$ cat src/rtl/vga_scanout.sv
// vga_scanout: VGA raster timing generator and pixel unpacker at the read end of
// the 128-bit frame-data FIFO. Each FIFO word carries four 24-bit pixels in
// 32-bit lanes. A fetch with no data shows UNDERFLOW_RGB for the whole group
// and sets a sticky underflow flag.
// Build option: define VGA_SCANOUT_TEST_PATTERN_EN to add the test_pattern_sel
// input and an 8-bar colour pattern generator.
module vga_scanout #(
    parameter int          IMAGE_WIDTH   = 1280,
    parameter int          IMAGE_HEIGHT  = 1024,
    parameter int          H_FRONT       = 48,
    parameter int          H_SYNC        = 112,
    parameter int          H_BACK        = 248,
    parameter int          V_FRONT       = 1,
    parameter int          V_SYNC        = 3,
    parameter int          V_BACK        = 38,
    parameter logic [23:0] UNDERFLOW_RGB = 24'hFF00FF
) (
    input  logic         vga_clk,
    input  logic         vga_reset_n,
    input  logic         scan_enable,
`ifdef VGA_SCANOUT_TEST_PATTERN_EN
    input  logic         test_pattern_sel,
`endif
    input  logic         data_fifo_empty,
    input  logic [127:0] data_fifo_rd_data,
    input  logic         clear_underflow,
    output logic         vga_rd_valid,
    output logic         vga_hs,
    output logic         vga_vs,
    output logic         vga_blank_n,
    output logic [7:0]   vga_r,
    output logic [7:0]   vga_g,
    output logic [7:0]   vga_b,
    output logic         frame_start,
    output logic         underflow
);
    localparam int H_TOTAL = IMAGE_WIDTH + H_FRONT + H_SYNC + H_BACK;
    localparam int V_TOTAL = IMAGE_HEIGHT + V_FRONT + V_SYNC + V_BACK;
    localparam int HW      = $clog2(H_TOTAL + 1);
    localparam int VW      = $clog2(V_TOTAL + 1);

    localparam logic [HW-1:0] H_LAST = HW'(H_TOTAL - 1);
    localparam logic [HW-1:0] H_ACT  = HW'(IMAGE_WIDTH);
    localparam logic [HW-1:0] HS_BEG = HW'(IMAGE_WIDTH + H_FRONT);
    localparam logic [HW-1:0] HS_END = HW'(IMAGE_WIDTH + H_FRONT + H_SYNC);
    localparam logic [VW-1:0] V_LAST = VW'(V_TOTAL - 1);
    localparam logic [VW-1:0] V_ACT  = VW'(IMAGE_HEIGHT);
    localparam logic [VW-1:0] VS_BEG = VW'(IMAGE_HEIGHT + V_FRONT);
    localparam logic [VW-1:0] VS_END = VW'(IMAGE_HEIGHT + V_FRONT + V_SYNC);

    logic [HW-1:0]  h_cnt_q, h_cnt_d;
    logic [VW-1:0]  v_cnt_q, v_cnt_d;
    logic           frame_active_q, frame_active_d;
    logic [127:0]   hold_q, hold_d;
    logic           grp_valid_q, grp_valid_d;
    logic           underflow_q, underflow_d;
    logic           hs_q, hs_d;
    logic           vs_q, vs_d;
    logic           blank_n_q, blank_n_d;
    logic           frame_start_q, frame_start_d;
    logic [23:0]    rgb_q, rgb_d;

    logic           frame_top, active, frame_en, pattern_on;
    logic           fetch_slot, pop, miss;
    logic [1:0]     pix_idx;
    logic [23:0]    bar_rgb;

`ifdef VGA_SCANOUT_TEST_PATTERN_EN
    logic           pattern_q, pattern_d;
    logic [31:0]    bar_prod;
    logic [2:0]     bar_idx;
    logic           unused_bar;

    // Colour-bar generator: bar index bits map to R, G and B full-scale
    always_comb begin
        bar_prod = (32'(h_cnt_q) * 32'd8) / 32'(IMAGE_WIDTH);
        bar_idx  = bar_prod[2:0];
        bar_rgb  = {{8{bar_idx[2]}}, {8{bar_idx[1]}}, {8{bar_idx[0]}}};
    end
    assign unused_bar = ^bar_prod[31:3];
`else
    assign bar_rgb = '0;
`endif

    // Region decode, frame gating and fetch decision for the current counter state
    always_comb begin
        frame_top  = (h_cnt_q == '0) && (v_cnt_q == '0);
        active     = (h_cnt_q < H_ACT) && (v_cnt_q < V_ACT);
        // The frame-start cycle already uses the freshly sampled enable so the
        // first pixel of the frame can be fetched.
        frame_en   = frame_top ? scan_enable : frame_active_q;
`ifdef VGA_SCANOUT_TEST_PATTERN_EN
        pattern_on = frame_top ? test_pattern_sel : pattern_q;
`else
        pattern_on = 1'b0;
`endif
        pix_idx    = h_cnt_q[1:0];
        fetch_slot = active && frame_en && !pattern_on && (pix_idx == 2'd0);
        pop        = fetch_slot && !data_fifo_empty;
        miss       = fetch_slot && data_fifo_empty;
    end

    // Pop is combinational so the show-ahead head word is consumed in its fetch
    // cycle; reset masks it because the frame-start decode is live during reset.
    assign vga_rd_valid = pop && vga_reset_n;

    // Next state for counters, frame gating, holding register and underflow
    always_comb begin
        h_cnt_d = (h_cnt_q == H_LAST) ? '0 : h_cnt_q + 1'b1;
        v_cnt_d = v_cnt_q;
        if (h_cnt_q == H_LAST) begin
            v_cnt_d = (v_cnt_q == V_LAST) ? '0 : v_cnt_q + 1'b1;
        end
        frame_active_d = frame_en;
`ifdef VGA_SCANOUT_TEST_PATTERN_EN
        pattern_d      = pattern_on;
`endif
        hold_d         = pop ? data_fifo_rd_data : hold_q;
        grp_valid_d    = fetch_slot ? !data_fifo_empty : grp_valid_q;
        underflow_d    = miss ? 1'b1 : (clear_underflow ? 1'b0 : underflow_q);
    end

    // Registered video outputs, all derived from the same counter state
    always_comb begin
        hs_d          = (h_cnt_q >= HS_BEG) && (h_cnt_q < HS_END);
        vs_d          = (v_cnt_q >= VS_BEG) && (v_cnt_q < VS_END);
        blank_n_d     = active;
        frame_start_d = frame_top;
        rgb_d         = '0;
        if (active && frame_en) begin
            if (pattern_on) begin
                rgb_d = bar_rgb;
            end else if (pix_idx == 2'd0) begin
                // Pixel 0 of a group comes straight from the FIFO head word.
                rgb_d = data_fifo_empty ? UNDERFLOW_RGB : data_fifo_rd_data[23:0];
            end else begin
                rgb_d = grp_valid_q ? hold_q[{pix_idx, 5'd0} +: 24] : UNDERFLOW_RGB;
            end
        end
    end

    // State and output registers
    always_ff @(posedge vga_clk or negedge vga_reset_n) begin
        if (!vga_reset_n) begin
            h_cnt_q        <= '0;
            v_cnt_q        <= '0;
            frame_active_q <= 1'b0;
`ifdef VGA_SCANOUT_TEST_PATTERN_EN
            pattern_q      <= 1'b0;
`endif
            hold_q         <= '0;
            grp_valid_q    <= 1'b0;
            underflow_q    <= 1'b0;
            hs_q           <= 1'b0;
            vs_q           <= 1'b0;
            blank_n_q      <= 1'b0;
            frame_start_q  <= 1'b0;
            rgb_q          <= '0;
        end else begin
            h_cnt_q        <= h_cnt_d;
            v_cnt_q        <= v_cnt_d;
            frame_active_q <= frame_active_d;
`ifdef VGA_SCANOUT_TEST_PATTERN_EN
            pattern_q      <= pattern_d;
`endif
            hold_q         <= hold_d;
            grp_valid_q    <= grp_valid_d;
            underflow_q    <= underflow_d;
            hs_q           <= hs_d;
            vs_q           <= vs_d;
            blank_n_q      <= blank_n_d;
            frame_start_q  <= frame_start_d;
            rgb_q          <= rgb_d;
        end
    end

    // Lane 0 and the pad byte of each lane are never displayed from the holding register.
    logic unused_hold;
    assign unused_hold = ^{hold_q[31:0], hold_q[63:56], hold_q[95:88], hold_q[127:120]};

    assign vga_hs      = hs_q;
    assign vga_vs      = vs_q;
    assign vga_blank_n = blank_n_q;
    assign vga_r       = rgb_q[23:16];
    assign vga_g       = rgb_q[15:8];
    assign vga_b       = rgb_q[7:0];
    assign frame_start = frame_start_q;
    assign underflow   = underflow_q;

endmodule

$ cat config.mk
export PLATFORM = asap7
export DESIGN_NAME = vga_scanout
export DESIGN_NICKNAME = d
export VERILOG_FILES = /design/src/rtl/vga_scanout.sv
export SDC_FILE = /design/constraint.sdc
export NUM_CORES = 1
export LEC_CHECK = 0
export BUFFER_PORTS_ARGS = -buffer_cell BUFx2_ASAP7_75t_R
export CAP_MARGIN = 20
export CORE_AREA = 1 1 14.5 14.7
export CORNER = BC
export DETAILED_ROUTE_END_ITERATION = 12
export DIE_AREA = 0 0 15.5 15.7
export MAX_ROUTING_LAYER = M5
export PLACE_DENSITY_LB_ADDON = 0.1
export SLEW_MARGIN = 40
export SYNTH_ARGS = -nofsm -noshare
export SYNTH_HDL_FRONTEND = slang
export SYNTH_SLANG_ARGS = --single-unit
$ cat constraint.sdc
# times in ps, capacitances in fF
create_clock -name vga_clk -period 320 [get_ports vga_clk]
set_input_delay 32 -clock vga_clk [delete_from_list [all_inputs] [get_ports vga_clk]]
set_output_delay 32 -clock vga_clk [all_outputs]
set_load 1 [all_outputs]
* After elaboration in Yosys (flattened, before gate mapping)
Cells that the tools add are included.
** Storage, ports and cells
- Flip-flop bits (word level) :: 181
- Bits in latches :: 0
- Memory bits (writable) :: 0
- Memory bits (read-only) :: 0
- Input bits :: 133
- Output and inout bits :: 30
- Word-level logic and storage cells :: 45
- Memories :: 0
** Cells by class
- Add/sub/neg operators :: 2
- $mul :: 0
- Div/mod/pow operators :: 0
- Magnitude comparators :: 6
- Eq/ne operators :: 2
- Shifts and indexed selects :: 1
- Muxes and demuxes :: 9
- Bitwise operators :: 0
- Reductions and logical operators :: 14
** Operators by type and width (number)
- 128-bit by 8-bit variable part select with 24-bit output :: 1
- 24-bit 2-to-1 mux :: 4
- 11-bit less-than comparator (second input constant) :: 4
- 11-bit by 1-bit adder with 11-bit output (second input constant) :: 2
- 11-bit equality test (second input constant) :: 2
- 11-bit >= comparator (second input constant) :: 2
- 11-bit logical NOT :: 2
- 11-bit 2-to-1 mux :: 2
- 1-bit logical AND :: 9
- 1-bit 2-to-1 mux :: 3
- 2-bit logical NOT :: 1
- 2-bit nonzero test :: 1
- 1-bit logical NOT :: 1

* Depth between registers and ports, before layout
Gate-level depths: netlist of run 1.
- Word-level depth :: 7
- Depth in mapped cells :: 9

* Worst setup path before layout of run 1
OpenSTA, ideal clock, no wires.
- Path type :: reg2out
- Start point :: register v_cnt_q[1]
- End point :: output port vga_rd_valid
- Arrival time :: 211.2 ps
- Data required time :: 288.0 ps
- Slack :: 76.8 ps
- Cell stages (with the launch flop) :: 9
- Path buffers :: 3
- Path through :: DFFASRHQNx1 -> AND4x1 -> AND5x1 -> AO21x1 -> BUFx6f -> NOR2x2 -> BUFx6f -> BUFx6f -> AND2x2
** On the way
- Longest elaborated chain between the ends :: 7
- Elaborated cells on any way between the ends :: 9
- Those cells by class :: order compare (1); mux (1); reduce/logical (7)
** RTL lines
- start, declared :: line 52 : logic [VW-1:0] v_cnt_q, v_cnt_d;
- start signal, assigned :: line 161 : v_cnt_q <= v_cnt_d;
- parallel branches: the longest is 3 deep, another holds 11-bit less-than comparator
- 1-bit logical AND (*) (2 in a row) :: line 98 : fetch_slot = active && frame_en && !pattern_on && (pix_idx == 2'd0);
- 1-bit logical AND (*) :: line 99 : pop = fetch_slot && !data_fifo_empty;
- 1-bit logical AND (*) :: line 105 : assign vga_rd_valid = pop && vga_reset_n;
- end, declared :: line 27 : output logic vga_rd_valid,
Every way passes the cells marked *.

* Worst setup path after layout of run 1
- Start point :: register v_cnt_q[8]
- End point :: output port vga_rd_valid
The elaborated chain is that of the path after synthesis.

==> results of run 1 <==
-- synth_stat cells, types with 3 or more instances --
cell / instances / area, µm²
XOR2x2: 13 / 2.08
OA21x2: 80 / 8.16
OR5x1: 6 / 0.700
INVx1: 120 / 5.25
AND3x1: 8 / 0.700
OR2x2: 4 / 0.350
AND5x1: 3 / 0.350
DFFASRHQNx1: 133 / 50.4
NOR2x1: 11 / 0.962
AND2x2: 28 / 2.45
BUFx6f: 8 / 1.17
AND4x1: 4 / 0.408
OA211x2: 25 / 2.92
AO32x1: 8 / 0.933
BUFx3: 10 / 0.875
BUFx2: 36 / 2.62
OR4x1: 8 / 0.816
NAND2x1: 31 / 2.71
OR3x1: 102 / 8.92
OAI21x1: 5 / 0.583
AO21x1: 51 / 4.46
AOI21x1: 3 / 0.350
-- through the flow --
| stage | power, W | hold slack [ps] | utilization [%] |
|---|---|---|---|
| floorplan | 0.000774 | 15.1 | - |
| global placement | 0.000835 | 40.1 | 62.7 |
| detailed placement | 0.000838 | 40.1 | 62.7 |
| CTS | 0.00158 | 0.537 | 70.1 |
| global route | 0.00162 | 0.150 | 70.9 |
| finish | 0.00158 | 2.42 | 70.9 |
-- state kept, by name, indices dropped and copies added, names as in the netlist, 11 cells and up --
signal / flops
hold_q: 80
v_cnt_q: 11
rgb_q: 24
h_cnt_q: 11
-- routing by layer --
layer	wire length (µm)	track usage (%)	share of wire [%]	vias to the layer above
M2	794	25.1	37	4105
M1	-	-	-	2916
M6	0	-	0	0
M7	0	-	0	-
M4	191	2.47	8.9	87
M3	1080	22.0	50	493
M5	86	3.63	4.0	0
-- kinds of logic after synthesis --
family | after synthesis
simple gates | 207
buf+inv | 175
compound gates | 173
flops | 133
xor+xnor | 14
other cells | 1
-- critical path, cell delays in order (launching register included) --
cell         delay (ps)
DFFASRHQNx1          54
AND4x1               32
AND5x1               35
AO21x2               24
NOR2x2               25
AND2x2               26
BUFx2                15
-- cell type report --
class	count	area [µm²]	area share (%)
clock buffers	28	5.38	4.18
tie cells	133	5.82	4.52
multi-input cells	394	38.7	30.1
inverters	120	5.25	4.08
repair buffers	267	19.9	15.5
well taps	100	2.92	2.27
clock inverters	4	0.321	0.249
flip-flops and latches	133	50.4	39.2
-- worst max path at each step --
stage	slack, ps	cells past startpoint	startpoint	to
finish	10	6	v_cnt_q[8]	vga_rd_valid
global route	0.8	6	h_cnt_q[1]	vga_rd_valid
CTS	2	6	h_cnt_q[8]	vga_rd_valid
detailed placement	49	6	h_cnt_q[8]	hold_q[115]
global placement	50	6	h_cnt_q[8]	hold_q[44]
floorplan	77	8	v_cnt_q[1]	vga_rd_valid
-- repair_timing --
item | CTS | global route
setup endpoints to repair | 0 | 1
setup buffers | 0 | 8
endpoints found under the hold margin | 135 | 10
hold buffers | 108 | 10
-- where the power goes --
group	switching (W)	leakage [nW]	internal, W
Sequential	0.0000292	15.6	0.000565
Combinational	0.000115	42.5	0.000154
Clock	0.000253	5.27	0.000469
==> results_dict.tcl, run 1 <==
set metrics [dict create \
    startpoint_type "flop" \
    yosys_register_bits 133 \
    end_kind "output pin" \
    dp.cells 1021 \
    n_fill_cell 936 \
    skew_ps 3.90 \
    max_freq_ghz 3.23 \
    status "finished, final reports clean" \
    path_clk_slew_ps 11 \
    finalWeightedCongestion 0.596 \
    max_slew_margin_pct 54.1 \
    cts_buffer_depth 2 \
    worstRegToRegCells 6 \
    synth-simple-area-share_pct 19.0 \
    dp_hpwl_um 1370 \
    vias 7601 \
    worstMarginPinSlew_ps 147 \
    holdPathEnd "underflow" \
    clk_latency_ps 62 \
    synth_compound_gate_area_share_pct 17.8 \
    power_density_nw_per_um2 12300 \
    antenna_cells 0 \
    cts_sinks 133 \
    synth-xor-area-share_pct 2.26 \
    mostFrequentLayoutCell "BUFx2" \
    async_flop_share_pct 100 \
    routed_wl_um 2160 \
    io_buffers 130 \
    rsz0062_at_grt "false" \
    netlist_area_um2 99.2 \
    fp.dieW_um 15.5 \
    first_global_vias 7403 \
    area_growth_pct 29.8 \
    grt_pass1_wl_um 3460 \
    finalHoldViolCount 0 \
    drt_iter0_markers 298 \
    row_count 50 \
    setup_viol 0 \
    finalCriticalPeriod_ps 310 \
    cts_tree "done" \
    crit_required_ps 288 \
    ant_nets 0 \
    vdd_ir_drop_max_mv 5.26 \
    vias_per_cell 6.45 \
    yosysWarningCount 1 \
    synth_cells 703 \
    cts_resized 0 \
    yosys.area_share.adder_pct 0 \
    leakage_nw 63.3 \
    stdcell_area_um2 129 \
    floorplan.die_area_um2 243 \
    place_area_um2 114 \
    post_synth.cell_area_avg_um2 0.141 \
    layout.cells.non_filler 1179 \
    start_util_pct 54.6 \
    pre_cts_ws_ps 48.9 \
    layout.nets 1199 \
    hold_class "input pin to flop" \
    drcViolationCount 0 \
    r2r-start "h_cnt_q[3]" \
    crit_type "flop to output pin" \
    setup-tns-final_ps 0 \
    holdCritStartpoint "data_fifo_empty" \
    root_buffer "BUFx4" \
    core_um2 182 \
    grt_start_max_net_pins 82 \
    r2r_end "hold_q[53]" \
    worstHoldPathCells 3 \
    grtUsageTotal_pct 14.1 \
    ys_seq_area_share_pct 50.8 \
    cts_made_buffers 17 \
    grt.overflow.total 0 \
    wl_per_cell_um 1.83 \
    drt_pass1_iterations 4 \
    post-route-period-util_pct 96.8 \
    rrSetupSlack_ps 52 \
    synthFlopType "DFFASRHQNx1" \
    ios 163 \
    ys_types 28 \
    die_h_um 15.7 \
    cts.htree.levels 4 \
    maxCapViolations 0 \
    slew_violations 0 \
    mostFrequentLayoutCells "BUFx2, DFFASRHQNx1, TIEHIx1" \
    critPathMaxFanout 20 \
    arrival_ps 278 \
    drive_gt1_share_pct 42.1 \
    fin_ws_ps 10.3 \
    synth_comb_area_leader "simple AND/OR/NAND/NOR gates" \
]
(Power assumes the default switching activity.)
==> inputs of run 2 (changes only) <==
PLACE_DENSITY = 0.87   (was not set)
PLACE_DENSITY_LB_ADDON = not set   (was 0.1)
==> run 2 against run 1 <==
Register-to-register slack lost 24 ps. Die area is the same. Routed wire length shrank 1.2%. Non-clock buffer count shrank 14. Clock power shrank 8.9%. Combinational power is essentially flat. Clock skew shrank 0.23 ps. First-iteration DRC count shrank 36%. Critical endpoint is now rgb_q[21]. Largest cell class unchanged. Largest power group unchanged.
==> results_dict.tcl, run 2 (synthesis results as in run 1) <==
set metrics [dict create \
    dp.cells 1020 \
    grt.overflow.total 0 \
    drive_gt1_share_pct 41.1 \
    drt_iter0_markers 190 \
    routed_wl_um 2130 \
    hold-worst-slack_ps 2.87 \
    vias 7625 \
    drt_pass1_iterations 4 \
    arrival_ps 346 \
    finalCriticalPeriod_ps 292 \
    finalHoldViolCount 0 \
    root_buffer "BUFx4" \
    cts_made_buffers 17 \
    top_regs "hold_q x80, rgb_q x24" \
    cts_setup_buffers 0 \
    first_global_vias 7143 \
    grtUsageTotal_pct 14.0 \
    crit_required_ps 374 \
    wl_per_cell_um 1.83 \
    finalWeightedCongestion 0.617 \
    worstMarginPinSlew_ps 147 \
    hold_class "input pin to flop" \
    skew_ps 3.67 \
    layout.nets 1185 \
    worstHoldPathCells 3 \
    ios 163 \
    worstRegToRegCells 6 \
    mostFrequentLayoutCells "BUFx2, DFFASRHQNx1, TIEHIx1" \
    rrSetupSlack_ps 28 \
    cts_sinks 133 \
    path_clk_slew_ps 11 \
    row_count 50 \
    maxCapViolations 0 \
    fin_ws_ps 27.7 \
    layout.cells.non_filler 1161 \
    grt_start_max_net_pins 82 \
    fin_util_pct 70.0 \
    start_util_pct 54.6 \
    holdPathEnd "rgb_q[17]" \
    io_buffers 130 \
    area_growth_pct 28.1 \
    floorplan.die_area_um2 243 \
    post-route-period-util_pct 91.3 \
    critPathMaxFanout 66 \
    vdd_ir_drop_max_mv 4.34 \
    setup_viol 0 \
    grt_pass1_wl_um 3400 \
    leakage_nw 61.2 \
    cts.htree.levels 4 \
    drcViolationCount 0 \
    status "finished, final reports clean" \
    antenna_cells 0 \
    largest-register "hold_q" \
    startpoint_type "flop" \
    vias_per_cell 6.57 \
    holdCritStartpoint "data_fifo_rd_data[17]" \
    rsz0062_at_grt "false" \
    end_kind "flop" \
    largest_register_ffs 80 \
    max_freq_ghz 3.42 \
    cts_buffer_depth 2 \
    clk_latency_ps 62 \
    die_h_um 15.7 \
    dp_hpwl_um 1350 \
    slew_violations 0 \
    fp.dieW_um 15.5 \
    pre_cts_ws_ps 59.4 \
    r2r_end "rgb_q[21]" \
    r2r-start "h_cnt_q[1]" \
    ant_nets 0 \
    mostFrequentLayoutCell "BUFx2" \
    max_slew_margin_pct 54.1 \
    core_um2 182 \
    cts_tree "done" \
    power_density_nw_per_um2 12000 \
    crit_type "flop to flop" \
    setup-tns-final_ps 0 \
]
run 2: cell count changes in the layout (fill, tap and decap cells not counted):
cell	change
INVx4	-2
BUFx3	-10
BUFx12	-2
BUFx6f	+1
BUFx2	-5
run 2: final cells by class:
| type | count | area [µm²] |
|---|---|---|
| multi-input combinational | 394 | 38.7 |
| fill | 885 | 54.5 |
| tap | 100 | 2.92 |
| timing repair buffer | 253 | 18.8 |
| sequential | 133 | 50.4 |
| clock buffer | 26 | 4.91 |
| inverter | 120 | 5.25 |
| clock inverter | 2 | 0.146 |
| tie | 133 | 5.82 |
run 2: per-stage QoR:
stage	power [W]	cell area (µm²)
3_3_place_gp	0.000834	114
5_1_grt	0.00156	127
2_1_floorplan	0.000774	105
6_report	0.00152	127
4_1_cts	0.00152	126
3_5_place_dp	0.000837	114
run 2: layer usage:
layer / up-vias / wire, µm / part of all wire (%) / track usage [%]
M1: 2884 / - / - / -
M4: 104 / 239 / 11 / 2.81
M7: - / 0 / 0 / -
M6: 0 / 0 / 0 / -
M5: 0 / 83 / 3.9 / 3.55
M2: 4045 / 702 / 33 / 23.6
M3: 592 / 1100 / 52 / 22.5
run 2: worst max-delay path, cell delays in order, from the launching register on:
cell and delay [ps]:
DFFASRHQNx1 58, BUFx6f 31, INVx1 80, AO21x1 26
NAND2x1 7, AO21x1 17, OA211x2 26
run 2: worst max path at each step:
stage	cells after the start	start	slack, ps	endpoint
floorplan	8	v_cnt_q[1]	77	vga_rd_valid
global placement	6	h_cnt_q[8]	61	rgb_q[9]
detailed placement	5	h_cnt_q[1]	59	v_cnt_q[9]
CTS	6	h_cnt_q[8]	29	vga_rd_valid
global route	6	h_cnt_q[8]	22	vga_rd_valid
finish	6	h_cnt_q[1]	28	rgb_q[21]
run 2: repair_timing:
item | in CTS | in global routing
hold buffers | 101 | 12
gates resized for setup | 0 | 0
hold endpoints to repair | 106 | 12
run 2: where the power goes:
part	internal [W]	switching, W
combinational	0.000153	0.000114
clock	0.000424	0.000235
sequential	0.000565	0.0000295
total	0.00114	0.000378
==> inputs of run 3 (changes only) <==
CORE_AREA = 1 1 15.2 15.4   (was 1 1 14.5 14.7)
DIE_AREA = 0 0 16.2 16.4   (was 0 0 15.5 15.7)
PLACE_DENSITY = 0.8   (was 0.87)
==> run 3 against run 2 <==
Via count up 1.4%. Die area up 9.2%. Critical path type is now flop to output pin. Clock skew up 0.52 ps. Highest routed layer unchanged. Hold slack worse by 0.15 ps.
==> results_dict.tcl, run 3 (synthesis results as in run 1) <==
set metrics [dict create \
    switching_share_pct 25.1 \
    first_global_vias 7145 \
    drt_iter0_markers 251 \
    root_buffer "BUFx4" \
    hold-worst-slack_ps 2.73 \
    crit_required_ps 288 \
    worstHoldPathCells 3 \
    mostFrequentLayoutCells "BUFx2, DFFASRHQNx1, TIEHIx1" \
    max_slew_margin_pct 59.5 \
    startpoint "h_cnt_q[9]" \
    vias 7730 \
    leakage_nw 64.1 \
    max_freq_ghz 3.27 \
    m2_usage_pct 21.9 \
    worstRegToRegCells 6 \
    worstMarginPinSlew_ps 130 \
    setup-tns-final_ps 0 \
    r2r-start "h_cnt_q[6]" \
    layout.nets 1201 \
    core_um2 202 \
    maxCapViolations 0 \
    cts_tree "done" \
    largest-register "hold_q" \
    mostFrequentLayoutCell "BUFx2" \
    cts_made_buffers 17 \
    critPathMaxFanout 16 \
    rsz0062_at_grt "false" \
    n_fill_cell 999 \
    hold_class "input pin to flop" \
    cts.htree.levels 4 \
    crit_type "flop to output pin" \
    startpoint_type "flop" \
    end_kind "output pin" \
    finalWeightedCongestion 0.620 \
    combPwrFrac_pct 17.2 \
    setup_viol 0 \
    start_util_pct 49.0 \
    grtUsageTotal_pct 12.9 \
    antenna_cells 0 \
    rrSetupSlack_ps 61 \
    gr-usage-m4_pct 2.51 \
    drt_pass1_iterations 4 \
    row_count 53 \
    cts_sinks 133 \
    status "finished, final reports clean" \
    wl_per_cell_um 1.83 \
    vdd_ir_drop_max_mv 4.32 \
    grt.overflow.total 0 \
    fp.dieW_um 16.2 \
    die_h_um 16.4 \
    p_sw_w 0.000398 \
    floorplan.die_area_um2 266 \
    drcViolationCount 0 \
    use_m3_pct 20.4 \
    holdCritStartpoint "data_fifo_rd_data[40]" \
    routed_wl_um 2170 \
    ant_nets 0 \
    drive_gt1_share_pct 42.2 \
    dp_hpwl_um 1370 \
    finalCriticalPeriod_ps 306 \
    cts_buffer_depth 2 \
    largest_register_ffs 80 \
    r2r_end "hold_q[71]" \
    top_usage_layer "M2" \
    power_density_nw_per_um2 12200 \
    cell_internal_pwr_w 0.00119 \
    area_growth_pct 30.8 \
    top_regs "hold_q x80, rgb_q x24" \
    io_buffers 130 \
    grt_pass1_wl_um 3400 \
    path_clk_slew_ps 11 \
    post-route-period-util_pct 95.7 \
    ios 163 \
    arrival_ps 274 \
    seqPwrFrac_pct 37.5 \
    p_clk_share_pct 45.3 \
    total_power_w 0.00158 \
    clk_latency_ps 62 \
    vias_per_cell 6.51 \
    finalHoldViolCount 0 \
    slew_violations 0 \
    grt_start_max_net_pins 134 \
    holdPathEnd "hold_q[40]" \
    skew_ps 4.19 \
]
==> run 3: per-stage QoR <==
stage / cell area, µm² / setup WS (ps) / cells / util [%]
after floorplan: 105 / 76.8 / 835 / -
after global placement: 114 / 64.2 / 1026 / 56.3
after detailed placement: 114 / 60.8 / 1026 / 56.3
after CTS: 127 / 6.44 / 1160 / 62.8
after global routing: 130 / 4.64 / 1187 / 64.1
final: 130 / 13.9 / 1187 / 64.1
==> run 3: area by class of cell <==
class	count	area [µm²]	area share (%)
tie	133	5.82	4.49
clock inverter	4	0.335	0.259
tap	106	3.09	2.38
multi-input combinational	394	38.7	29.8
inverter	120	5.25	4.05
sequential	133	50.4	38.9
clock buffer	28	5.37	4.14
timing repair buffer	269	20.7	16.0
==> run 3: metal layers <==
layer,up-vias,wire [µm]
M4,100,222
M2,4171,755
M6,0,0
M1,2920,-
M3,539,1080
M7,-,0
M5,0,111
==> run 3: power groups by stage <==
stage	clock network (W)	logic [W]	registers, W
after detailed placement	0	0.000233	0.000605
after floorplan	0	0.000176	0.000598
after global routing	0.000740	0.000286	0.000597
final	0.000717	0.000273	0.000594
after CTS	0.000721	0.000262	0.000595
after global placement	0	0.000231	0.000604
==> run 3: worst max-delay path by stage <==
| stage | end | cells after the start |
|---|---|---|
| CTS | vga_rd_valid | 6 |
| global route | vga_rd_valid | 6 |
| detailed placement | rgb_q[11] | 5 |
| floorplan | vga_rd_valid | 8 |
| finish | vga_rd_valid | 6 |
| global placement | rgb_q[11] | 5 |
==> run 3: critical path, cell delays in order (launching register included) <==
cell and delay, ps:
DFFASRHQNx1 58, AND4x1 29, AND5x1 35, AO21x2 25, NOR2x2 23, AND2x2 23
BUFx2 14
==> run 3: repair_timing <==
item | 4_1_cts | 5_1_grt
setup buffers | 0 | 7
hold endpoints to repair | 100 | 43
resized for setup | 0 | 0
endpoints found under the setup margin | 0 | 1
hold buffers | 102 | 18
